$ cat src/rtl/ps2_keyboard_tx.sv
// ps2_keyboard_tx: device-side PS/2 transmitter (keyboard emulator).
// Scan codes arrive over a valid/ready handshake. Each one is sent as one
// 11-bit PS/2 frame: start, 8 data bits LSB first, odd parity, stop.
// A break request first sends an 0xF0 prefix frame, then the code frame.
// Every frame is followed by an idle gap with both lines high.
module ps2_keyboard_tx #(
    parameter int unsigned HALF_PERIOD = 1000,
    parameter int unsigned GAP_CYCLES  = 4000
) (
    input  logic       CLK,
    input  logic       RST,
    input  logic [7:0] SCAN_CODE,
    input  logic       KEY_BREAK,
    input  logic       TX_VALID,
    output logic       TX_READY,
    output logic       BUSY,
    output logic       TX_DONE,
    output logic       PS2_CLK,
    output logic       PS2_DAT
);

    // One phase counter serves both the clock half periods and the gap.
    localparam int unsigned MAX_COUNT = (HALF_PERIOD > GAP_CYCLES) ? HALF_PERIOD : GAP_CYCLES;
    localparam int unsigned CW        = (MAX_COUNT > 1) ? $clog2(MAX_COUNT) : 1;

    localparam logic [CW-1:0] HALF_LAST = CW'(HALF_PERIOD - 1);
    localparam logic [CW-1:0] GAP_LAST  = CW'(GAP_CYCLES - 1);
    localparam logic [CW-1:0] PHASE_ONE = CW'(1);

    localparam logic [3:0] LAST_BIT    = 4'd10;
    localparam logic [7:0] BREAK_CODE  = 8'hF0;

    localparam logic [1:0] ST_IDLE  = 2'd0;
    localparam logic [1:0] ST_FRAME = 2'd1;
    localparam logic [1:0] ST_GAP   = 2'd2;

    logic [1:0]    state_q,  state_d;
    logic [CW-1:0] phase_q,  phase_d;
    logic [3:0]    bit_q,    bit_d;
    logic          low_q,    low_d;
    logic [9:0]    shift_q,  shift_d;
    logic [7:0]    code_q,   code_d;
    logic          prefix_q, prefix_d;
    logic          clk_q,    clk_d;
    logic          dat_q,    dat_d;
    logic          done_q,   done_d;

    // Bits b1..b10 of a frame (data LSB first, odd parity, stop), shifted out
    // LSB first after the start bit.
    function automatic logic [9:0] frame_bits(input logic [7:0] b);
        return {1'b1, ~^b, b};
    endfunction

    // Next-state logic: handshake, bit sequencing and gap timing.
    always_comb begin
        state_d  = state_q;
        phase_d  = phase_q;
        bit_d    = bit_q;
        low_d    = low_q;
        shift_d  = shift_q;
        code_d   = code_q;
        prefix_d = prefix_q;
        clk_d    = clk_q;
        dat_d    = dat_q;
        done_d   = 1'b0;

        case (state_q)
            ST_IDLE: begin
                clk_d = 1'b1;
                dat_d = 1'b1;
                if (TX_VALID) begin
                    code_d   = SCAN_CODE;
                    prefix_d = KEY_BREAK;
                    shift_d  = frame_bits(KEY_BREAK ? BREAK_CODE : SCAN_CODE);
                    state_d  = ST_FRAME;
                    phase_d  = '0;
                    bit_d    = '0;
                    low_d    = 1'b0;
                    dat_d    = 1'b0;
                end
            end

            ST_FRAME: begin
                if (phase_q == HALF_LAST) begin
                    phase_d = '0;
                    if (!low_q) begin
                        low_d = 1'b1;
                        clk_d = 1'b0;
                    end else begin
                        // Data moves only together with the rising clock.
                        low_d = 1'b0;
                        clk_d = 1'b1;
                        if (bit_q == LAST_BIT) begin
                            state_d = ST_GAP;
                            dat_d   = 1'b1;
                        end else begin
                            bit_d   = bit_q + 4'd1;
                            dat_d   = shift_q[0];
                            shift_d = {1'b1, shift_q[9:1]};
                        end
                    end
                end else begin
                    phase_d = phase_q + PHASE_ONE;
                end
            end

            ST_GAP: begin
                if (phase_q == GAP_LAST) begin
                    phase_d = '0;
                    if (prefix_q) begin
                        prefix_d = 1'b0;
                        shift_d  = frame_bits(code_q);
                        state_d  = ST_FRAME;
                        bit_d    = '0;
                        low_d    = 1'b0;
                        dat_d    = 1'b0;
                    end else begin
                        state_d = ST_IDLE;
                        done_d  = 1'b1;
                    end
                end else begin
                    phase_d = phase_q + PHASE_ONE;
                end
            end

            default: begin
                state_d  = ST_IDLE;
                phase_d  = '0;
                prefix_d = 1'b0;
                clk_d    = 1'b1;
                dat_d    = 1'b1;
            end
        endcase
    end

    // State and output registers with synchronous reset.
    always_ff @(posedge CLK) begin
        if (RST) begin
            state_q  <= ST_IDLE;
            phase_q  <= '0;
            bit_q    <= '0;
            low_q    <= 1'b0;
            shift_q  <= '1;
            code_q   <= '0;
            prefix_q <= 1'b0;
            clk_q    <= 1'b1;
            dat_q    <= 1'b1;
            done_q   <= 1'b0;
        end else begin
            state_q  <= state_d;
            phase_q  <= phase_d;
            bit_q    <= bit_d;
            low_q    <= low_d;
            shift_q  <= shift_d;
            code_q   <= code_d;
            prefix_q <= prefix_d;
            clk_q    <= clk_d;
            dat_q    <= dat_d;
            done_q   <= done_d;
        end
    end

    assign TX_READY = (state_q == ST_IDLE);
    assign BUSY     = (state_q != ST_IDLE);
    assign TX_DONE  = done_q;
    assign PS2_CLK  = clk_q;
    assign PS2_DAT  = dat_q;

endmodule

$ cat config.mk
export PLATFORM = asap7
export DESIGN_NAME = ps2_keyboard_tx
export DESIGN_NICKNAME = d
export VERILOG_FILES = /design/src/rtl/ps2_keyboard_tx.sv
export SDC_FILE = /design/constraint.sdc
export NUM_CORES = 1
export LEC_CHECK = 0
export BUFFER_PORTS_ARGS = -buffer_cell BUFx4_ASAP7_75t_R
export CORE_MARGIN = 1.5
export CORE_UTILIZATION = 37
export CORNER = BC
export CTS_CLUSTER_DIAMETER = 30
export DETAILED_ROUTE_END_ITERATION = 7
export PLACE_DENSITY = 0.66
export SETUP_SLACK_MARGIN = 15.0
export SKIP_LAST_GASP = 1
export SLEW_MARGIN = 20
export SYNTH_ARGS = -nofsm -noshare
export SYNTH_HDL_FRONTEND = slang
export SYNTH_SLANG_ARGS = --single-unit
export TNS_END_PERCENT = 100
$ cat constraint.sdc
# times in ps, capacitances in fF
create_clock -name CLK -period 700 [get_ports CLK]
set_clock_uncertainty 10 [all_clocks]
set_input_delay 140 -clock CLK [delete_from_list [all_inputs] [get_ports CLK]]
set_output_delay 140 -clock CLK [all_outputs]
set_load 0.5 [all_outputs]
Word level (Yosys, flattened, before mapping) --
Cells that the tools add are included.
Storage, ports and cells: bits in latches 0, output and inout bits 5, bits of input ports 12, memories kept 0, register bits 41, logic and storage cells 84, memory bits (read-only) 0, bits in writable memories 0
Operators by class: shifts and indexed selects 0, $mul 0, div/mod/pow operators 0, multiplexer cells 44, $add $sub $neg 2, reductions and logical operators 13, bitwise gates (word level) 3, magnitude comparators 0, eq/ne operators 12
Operators by type and width (count):
- 10-bit 2-to-1 mux | 6
- 12-bit 2-to-1 mux | 3
- 12-bit one-hot mux with 3 select lines | 1
- 10-bit one-hot mux with 3 select lines | 1
- 4-bit 2-to-1 mux | 6
- 8-bit XNOR reduction | 2
- 1-bit 2-to-1 mux | 15
- 2-bit inequality test, second input constant | 7
- 12-bit by 1-bit adder with 12-bit output, second input constant | 1
- 12-bit by 10-bit equality test with 1-bit output, second input constant | 1
- 12-bit equality test, second input constant | 1
- 4-bit one-hot mux with 3 select lines | 1
- 2-bit 2-to-1 mux | 5
- 5-bit AND reduction | 2
- 1-bit one-hot mux with 3 select lines | 3
- 8-bit 2-to-1 mux | 1
- 7-bit AND reduction | 1
- 2-bit one-hot mux with 3 select lines | 1
- 4-bit by 1-bit adder with 4-bit output, second input constant | 1
- 4-bit equality test, second input constant | 1
- 2-bit AND reduction | 2
- 4-bit AND reduction | 1
- 1-bit NOT | 3
- 3-bit AND reduction | 1
- other kinds (7) | 7

Depth between registers and ports, before layout --
Gate-level depths: netlist (run 1).
depth after elaboration 5, gate-level depth with buffers 9, gate-level depth less buffers 6

Worst setup path after synthesis (run 1) --
Ideal clock, no wire load.
path type input port to flip-flop, from in TX_VALID, to reg phase_q[11], slack 373.0 ps, data required time 674.9 ps, arrival time 301.9 ps, stages on the path 7, buffers on the path 1, setup time 15.1 ps, path through BUFx2 INVx1 AO21x2 OR5x1 OR3x1 XOR2x2 AND2x2
Between the ends: longest elaborated chain between the ends 1
RTL lines:
- from (decl) | RTL line 14 | input logic TX_VALID,
- 2-bit inequality test (no line)
- to (signal assigned) | RTL line 151 | phase_q <= phase_d;
- to (decl) | RTL line 38 | logic [CW-1:0] phase_q, phase_d;
Every way passes these cells. A chain may end at the register's enable or synchronous reset.

Final worst setup path (run 1) --
from reg state_q[0], to reg bit_q[2]
Between the ends: longest elaborated chain between the ends 3
RTL lines:
- from (decl) | RTL line 37 | logic [1:0] state_q, state_d;
- from (signal assigned) | RTL line 150 | state_q <= state_d;
- 2-bit by 1-bit equality test with 1-bit output, or another cell as far along | RTL line 67 | case (state_q)
- 2-bit inequality test (no line) / 3-bit nonzero test (equally long branches)
- 7-bit AND reduction (no line)
- to (signal assigned) | RTL line 152 | bit_q <= bit_d;
- to (decl) | RTL line 39 | logic [3:0] bit_q, bit_d;
Parallel ways exist; a longest one is shown, timed or not.

==> load_flow_metrics.sql, run 1 <==
INSERT INTO impl_metrics (metric_group, metric, value, unit) VALUES
('status', 'status', 'complete, no violations', ''),
('synthesis', 'cell_accounting_for_the_most_synthesized_area', 'DFFHQNx1_ASAP7_75t_R', ''),
('synthesis', 'yosysUniqueCellTypes', '25', ''),
('global_route', 'grt_use_m4', '0.0192', ''),
('synthesis', 'synthesis.yosys.warnings', '1', ''),
('finish', 'final_core_utilization', '0.411', ''),
('clock_tree', 'cts_buffers', '5', ''),
('worst_setup_path', 'worst_path_dominant_cell_family', 'simple AND/OR/NAND/NOR gates', ''),
('floorplanning', 'design.core.area', '91.3', 'um^2'),
('clock_tree', 'holdBufCountCts', '0', ''),
('global_route', 'grtUsageTotal', '0.0475', ''),
('sta', 'max_freq', '2590', 'MHz'),
('route', 'detail_route.drc_violations', '0', ''),
('clock_tree', 'path_clk_slew', '31', 'ps'),
('clock_tree', 'clk_path_buf_depth', '2', ''),
('pwr', 'power.density', '4930', 'nW/um^2'),
('synthesis', 'syn-num-nets', '296', ''),
('worst_setup_path', 'crit_path_start_kind', 'flop', ''),
('finish', 'antenna_cells_inserted', '0', ''),
('pwr', 'power.combinational.fraction', '0.229', ''),
('clock_tree', 'postcts_resize_cnt', '0', ''),
('sta', 'hold_viol', '0', ''),
('sta', 'setup_repair_after_global_routing_missed_its_margin', 'false', ''),
('floorplanning', 'die_width', '12.7', 'um'),
('placement', 'portBuffers', '16', ''),
('sta', 'min_period', '386', 'ps'),
('floorplanning', 'top_level_ports', '17', ''),
('worst_setup_path', 'worst_path_largest_cell_delay', '93', 'ps'),
('global_route', 'grt_pass1_wl', '1040', 'um'),
('clock_tree', 'clk-insertion-delay-late', '42', 'ps'),
('pwr', 'post_layout_total_power', '185', 'uW'),
('worst_setup_path', 'critical_path_required', '720', 'ps'),
('floorplanning', 'site_row_count', '35', ''),
('worst_setup_path', 'worst_reg_to_reg_setup_slack', '314', 'ps'),
('synthesis', 'syn_inst', '284', ''),
('sta', 'finalSetupTns', '0', 'ps'),
('synthesis', 'synth_top_flop_cell', 'DFFHQNx1_ASAP7_75t_R', ''),
('synthesis', 'synth_common_cells', 'DFFHQNx1_ASAP7_75t_R, OR3x1_ASAP7_75t_R, INVx1_ASAP7_75t_R, OA211x2_ASAP7_75t_R, AO21x1_ASAP7_75t_R', ''),
('global_route', 'global_route_track_usage_on_m2', '0.109', ''),
('synthesis', 'syn-mean-instance-area', '0.122', 'um^2'),
('sta', 'final-setup-viol-count', '0', ''),
('finish', 'seq_area', '11.7', 'um^2'),
('pwr', 'p_seq_frac', '0.514', ''),
('sta', 'final_clock_period_utilization_by_the_worst_path', '0.551', ''),
('worst_hold_path', 'min_delay_path_depth', '1', ''),
('floorplanning', 'die-area', '161', 'um^2'),
('clock_tree', 'postCtsSetupBuffers', '0', ''),
('finish', 'fin_cells', '360', ''),
('finish', 'final_layout_size_suffix_gt1_frac', '0.307', ''),
('clock_tree', 'clock_tree.htree_level_count', '2', ''),
('placement', 'gp_congestion', '0.545', ''),
('worst_setup_path', 'setup.worst_path.end_class', 'flop', ''),
('worst_setup_path', 'critical_path.cell_chain', 'INVx1 -> NAND2x1 -> AOI21x1 -> OR3x1 -> OR5x1 -> AOI21x1', ''),
('finish', 'final_nets', '301', ''),
('worst_setup_path', 'timing.critical_path.depth', '6', ''),
('route', 'postRouteAntennaNets', '0', ''),
('synthesis', 'netlist.area_leader.share', '0.335', ''),
('finish', 'multi_input_area', '20.2', 'um^2'),
('global_route', 'grt_remaining_overflow', '0', ''),
('sta', 'timing.max_slew.rel_slack', '0.604', ''),
('pwr', 'pwr-share-clk', '0.257', ''),
('synthesis', 'yosysSeqAreaShare', '0.335', ''),
('global_route', 'grt_max_degree', '26', ''),
('pwr', 'power_switching_share', '0.300', ''),
('synthesis', 'synth_area', '34.8', 'um^2'),
('worst_hold_path', 'hold_path_sink', 'TX_DONE', ''),
('pwr', 'net_switching_power', '55.5', 'uW'),
('worst_setup_path', 'regToRegStartpoint', 'state_q[0]', ''),
('finish', 'fillers', '473', ''),
('worst_hold_path', 'hold_wc_startpoint', 'prefix_q', ''),
('pwr', 'max-vdd-ir-drop', '1040', 'uV');
==> stage by stage <==
step | cell area (um^2) | hold slack, ps
after global routing | 37.6 | 39.4
after detailed placement | 36.9 | 36.8
after floorplan | 34.8 | 34.7
after CTS | 37.6 | 36.9
final | 37.6 | 37.3
after global placement | 36.9 | 37.3
==> cells by family after synthesis <==
family,Yosys count,share of synthesized area
buf+inv,50,0.0851
simple gates,99,0.262
xor+xnor,18,0.0830
compound gates,77,0.235
flops,40,0.335
==> sequential cells by signal, indices dropped and copies added, names as in the netlist <==
| register | flops |
|---|---|
| phase_q | 12 |
| shift_q | 9 |
| code_q | 8 |
| bit_q | 4 |
| state_q | 2 |
| PS2_CLK | 1 |
| PS2_DAT | 1 |
| TX_DONE | 1 |
| low_q | 1 |
| prefix_q | 1 |
==> power groups by stage <==
stage,clock network [mW],registers [mW],logic (mW)
after detailed placement,0,0.0986,0.0424
after global placement,0,0.0986,0.0423
after global routing,0.0501,0.0956,0.0443
final,0.0476,0.0952,0.0424
after floorplan,0,0.0970,0.0396
after CTS,0.0480,0.0952,0.0425
==> worst reg2reg max path: stages, from the launching register on <==
cell,delay (ps)
DFFHQNx1_ASAP7_75t_R,93
INVx1_ASAP7_75t_R,73
NAND2x1_ASAP7_75t_R,53
AOI21x1_ASAP7_75t_R,28
OR3x1_ASAP7_75t_R,66
OR5x1_ASAP7_75t_R,43
AOI21x1_ASAP7_75t_R,9
==> cell type report <==
| type | instances | area share |
|---|---|---|
| Clock buffer | 6 | 0.0128 |
| Clock inverter | 2 | 0.00466 |
| Inverter | 32 | 0.0373 |
| Multi-Input combinational cell | 194 | 0.537 |
| Sequential cell | 40 | 0.311 |
| Tap cell | 70 | 0.0543 |
| Timing Repair Buffer | 16 | 0.0435 |
==> worst max-delay path by stage <==
stage               slack, ps  startpoint     endpoint
global route              302  state_q[0]     bit_q[3]
floorplan                 373    TX_VALID  phase_q[11]
finish                    314  state_q[0]     bit_q[2]
detailed placement        325  state_q[0]     bit_q[2]
global placement          331  state_q[0]     bit_q[2]
CTS                       320  state_q[0]     bit_q[2]
==> cells in the final DEF (no fill, tap or decap) <==
cell type             netlist  layout
AND2x2_ASAP7_75t_R         11      11
AND2x4_ASAP7_75t_R          1       1
AND3x1_ASAP7_75t_R         10      10
AND4x1_ASAP7_75t_R          2       2
AND5x1_ASAP7_75t_R          4       4
AO21x1_ASAP7_75t_R         24      24
AO21x2_ASAP7_75t_R          1       1
AOI21x1_ASAP7_75t_R         6       6
BUFx2_ASAP7_75t_R          13       5
BUFx4_ASAP7_75t_R           0      16
BUFx4f_ASAP7_75t_R          0       1
DFFHQNx1_ASAP7_75t_R       40      40
INVx1_ASAP7_75t_R          32      32
INVx3_ASAP7_75t_R           0       1
INVx5_ASAP7_75t_R           0       1
NAND2x1_ASAP7_75t_R        19      19
NOR2x1_ASAP7_75t_R          8       8
NOR3x1_ASAP7_75t_R          1       1
OA211x2_ASAP7_75t_R        26      26
OA21x2_ASAP7_75t_R          7       7
OAI21x1_ASAP7_75t_R        13      13
OR2x2_ASAP7_75t_R           1       1
OR3x1_ASAP7_75t_R          33      33
OR4x1_ASAP7_75t_R           6       6
OR5x1_ASAP7_75t_R           3       3
XNOR2x2_ASAP7_75t_R        13      13
XOR2x2_ASAP7_75t_R          5       5
==> layer usage <==
layer / up-vias / wire length [um] / share of wire
M7: - / 0 / 0
M6: 0 / 0 / 0
M5: 0 / 11 / 0.018
M4: 12 / 55 / 0.089
M3: 106 / 294 / 0.47
M2: 1331 / 258 / 0.42
M1: 995 / - / -
No activity file was read; power rests on OpenSTA's default activity.
==> run 2: changes to the inputs <==
==> constraint.sdc (replaced) <==
# times in ps, capacitances in fF
create_clock -name CLK -period 390 [get_ports CLK]
set_clock_uncertainty 10 [all_clocks]
set_input_delay 78 -clock CLK [delete_from_list [all_inputs] [get_ports CLK]]
set_output_delay 78 -clock CLK [all_outputs]
set_load 0.5 [all_outputs]
==> run 2 against run 1 <==
Net effect:
- power grew 84%
- flip-flop and latch count is the same
- wire length grew 0.65%
- largest power group unchanged
==> load_flow_metrics.sql, run 2 (synthesized netlist as in run 1, its figures left out) <==
INSERT INTO impl_metrics (metric_group, metric, value, unit) VALUES
('status', 'status', 'complete, no violations', ''),
('floorplanning', 'die_y', '12.7', 'um'),
('worst_setup_path', 'critical_path_required', '412', 'ps'),
('route', 'detail_route.drc_violations', '0', ''),
('worst_hold_path', 'hold_wc_startpoint', 'prefix_q', ''),
('pwr', 'p_leak', '23.9', 'nW'),
('clock_tree', 'clkSinkCount', '40', ''),
('floorplanning', 'die_width', '12.7', 'um'),
('route', 'postRouteAntennaNets', '0', ''),
('worst_setup_path', 'crit_path_start_kind', 'flop', ''),
('global_route', 'grt_remaining_overflow', '0', ''),
('sta', 'final-setup-viol-count', '0', ''),
('worst_hold_path', 'min_delay_path_depth', '1', ''),
('worst_setup_path', 'worstPathArrival', '318', 'ps'),
('route', 'route.detailed.vias_per_inst', '6.69', ''),
('pwr', 'post_layout_total_power', '341', 'uW'),
('finish', 'largest_register_ff_count', '12', ''),
('finish', 'final_nets', '303', ''),
('route', 'drt-initial-drc-count', '59', ''),
('worst_setup_path', 'worstRegToRegCells', '6', ''),
('floorplanning', 'start_util', '0.381', ''),
('sta', 'final_clock_period_utilization_by_the_worst_path', '0.760', ''),
('finish', 'layout.cells.most_common', 'DFFHQNx1_ASAP7_75t_R', ''),
('pwr', 'pwr-share-clk', '0.274', ''),
('pwr', 'power.combinational.fraction', '0.230', ''),
('finish', 'fin_cells', '362', ''),
('clock_tree', 'path_clk_slew', '28', 'ps'),
('finish', 'regMostFlops', 'phase_q', ''),
('clock_tree', 'clk-insertion-delay-late', '41', 'ps'),
('pwr', 'power.density', '9010', 'nW/um^2'),
('finish', 'syn_to_final_growth', '8.72', '%'),
('pwr', 'max-vdd-ir-drop', '2240', 'uV'),
('finish', 'antenna_cells_inserted', '0', ''),
('sta', 'min_period', '296', 'ps'),
('global_route', 'grt_max_degree', '25', ''),
('job', 'max_cap_viol_count', '0', ''),
('pwr', 'p_seq_frac', '0.496', ''),
('clock_tree', 'clk_path_buf_depth', '2', ''),
('placement', 'portBuffers', '16', ''),
('floorplanning', 'top_level_ports', '17', ''),
('clock_tree', 'clock_tree.root_cell', 'BUFx2_ASAP7_75t_R', ''),
('clock_tree', 'tritoncts_clock_tree', 'done', ''),
('sta', 'max_freq', '3380', 'MHz'),
('worst_setup_path', 'worst_reg_to_reg_setup_slack', '94', 'ps'),
('global_route', 'grtUsageTotal', '0.0480', ''),
('floorplanning', 'design.core.area', '91.3', 'um^2'),
('worst_hold_path', 'min-delay-path-class', 'flop to flop', ''),
('clock_tree', 'postCtsSetupBuffers', '0', ''),
('sta', 'whs', '37.5', 'ps'),
('finish', 'most-common-layout-cells', 'DFFHQNx1_ASAP7_75t_R, OR3x1_ASAP7_75t_R, INVx1_ASAP7_75t_R', ''),
('sta', 'timing.max_slew.rel_slack', '0.643', ''),
('finish', 'fillers', '441', ''),
('worst_setup_path', 'crit_type', 'flop to flop', ''),
('worst_setup_path', 'setup.worst_path.end_class', 'flop', ''),
('route', 'detailedRoute.firstPassIterationCount', '4', ''),
('worst_hold_path', 'hold_path_sink', 'TX_DONE', ''),
('sta', 'tightestPinTransition', '114', 'ps'),
('clock_tree', 'cts_buffers', '5', ''),
('sta', 'setup_repair_after_global_routing_missed_its_margin', 'false', ''),
('clock_tree', 'postcts_resize_cnt', '0', ''),
('route', 'route.vias.total', '2420', ''),
('pwr', 'power_switching_share', '0.281', ''),
('placement', 'gp_congestion', '0.544', ''),
('route', 'route.final.wire_length', '624', 'um'),
('sta', 'final_max_slew_viol_count', '0', ''),
('clock_tree', 'clock_tree.htree_level_count', '2', ''),
('sta', 'hold_viol', '0', ''),
('floorplanning', 'die-area', '161', 'um^2'),
('floorplanning', 'site_row_count', '35', ''),
('global_route', 'via_count_of_the_first_global_routing_pass', '2236', ''),
('worst_setup_path', 'critical_path.max_fanout', '21', ''),
('pwr', 'net_switching_power', '95.8', 'uW'),
('route', 'wl_per_cell', '1.72', 'um'),
('finish', 'final_core_utilization', '0.414', ''),
('pwr', 'internal_power', '245', 'uW'),
('worst_setup_path', 'regToRegEndpoint', 'bit_q[2]', ''),
('global_route', 'grt_pass1_wl', '1050', 'um'),
('placement', 'hpwl', '456', 'um'),
('finish', 'biggestRegsByFlops', 'phase_q x12, shift_q x9, code_q x8', ''),
('worst_setup_path', 'regToRegStartpoint', 'state_q[0]', ''),
('clock_tree', 'holdBufCountCts', '0', ''),
('sta', 'finalSetupTns', '0', 'ps'),
('placement', 'placed_cells', '354', ''),
('finish', 'final_layout_size_suffix_gt1_frac', '0.312', '');
## run 2: changes by cell type in the layout (fill, tap and decap cells not counted)
cell / before / now
BUFx12_ASAP7_75t_R: 0 / 1
BUFx2_ASAP7_75t_R: 5 / 6
BUFx3_ASAP7_75t_R: 0 / 2
BUFx4f_ASAP7_75t_R: 1 / 0
INVx5_ASAP7_75t_R: 1 / 0
## run 2: power by group through the flow
stage	registers, mW	clock network (mW)	logic [mW]
final	0.169	0.0935	0.0783
after global routing	0.170	0.0988	0.0817
after CTS	0.169	0.0949	0.0786
after detailed placement	0.175	0	0.0785
after global placement	0.175	0	0.0779
after floorplan	0.174	0	0.0711
## run 2: worst max-delay path by stage
stage               start     endpoint  cells after the start
2_1_floorplan    TX_VALID  phase_q[11]                      7
3_3_place_gp   state_q[0]     bit_q[2]                      6
3_5_place_dp   state_q[0]     bit_q[2]                      6
4_1_cts        state_q[0]     bit_q[2]                      6
5_1_grt        state_q[0]     bit_q[2]                      6
6_report       state_q[0]     bit_q[2]                      6
## run 2: per-stage QoR
| step | cell area (um^2) | setup WS [ps] |
|---|---|---|
| after global routing | 37.8 | 87.1 |
| after detailed placement | 37.1 | 99.8 |
| after CTS | 37.8 | 99.0 |
| after global placement | 37.1 | 101 |
| after floorplan | 34.8 | 125 |
| final | 37.8 | 93.8 |
## run 2: metal layers
metal / routed length (um) / track usage / vias to the layer above
M7: 0 / 0 / -
M6: 0 / 0 / 0
M5: 16 / 0.0120 / 0
M4: 45 / 0.0175 / 17
M3: 302 / 0.0937 / 88
M2: 260 / 0.110 / 1316
M1: - / - / 999
## run 2: cell type report
| class | instances | area, um^2 | area share |
|---|---|---|---|
| clock inverters | 1 | 0.0729 | 0.00193 |
| flip-flops and latches | 40 | 11.7 | 0.308 |
| clock buffers | 7 | 0.671 | 0.0177 |
| repair buffers | 18 | 1.81 | 0.0478 |
| multi-input cells | 194 | 20.2 | 0.533 |
| inverters | 32 | 1.40 | 0.0370 |
| well taps | 70 | 2.04 | 0.0540 |
## run 2: worst max-delay path: stages, from the launching register on
cell                  delay, ps
DFFHQNx1_ASAP7_75t_R         43
INVx1_ASAP7_75t_R            43
NAND2x1_ASAP7_75t_R          43
AOI21x1_ASAP7_75t_R          27
OR3x1_ASAP7_75t_R            65
OR5x1_ASAP7_75t_R            42
AOI21x1_ASAP7_75t_R          10
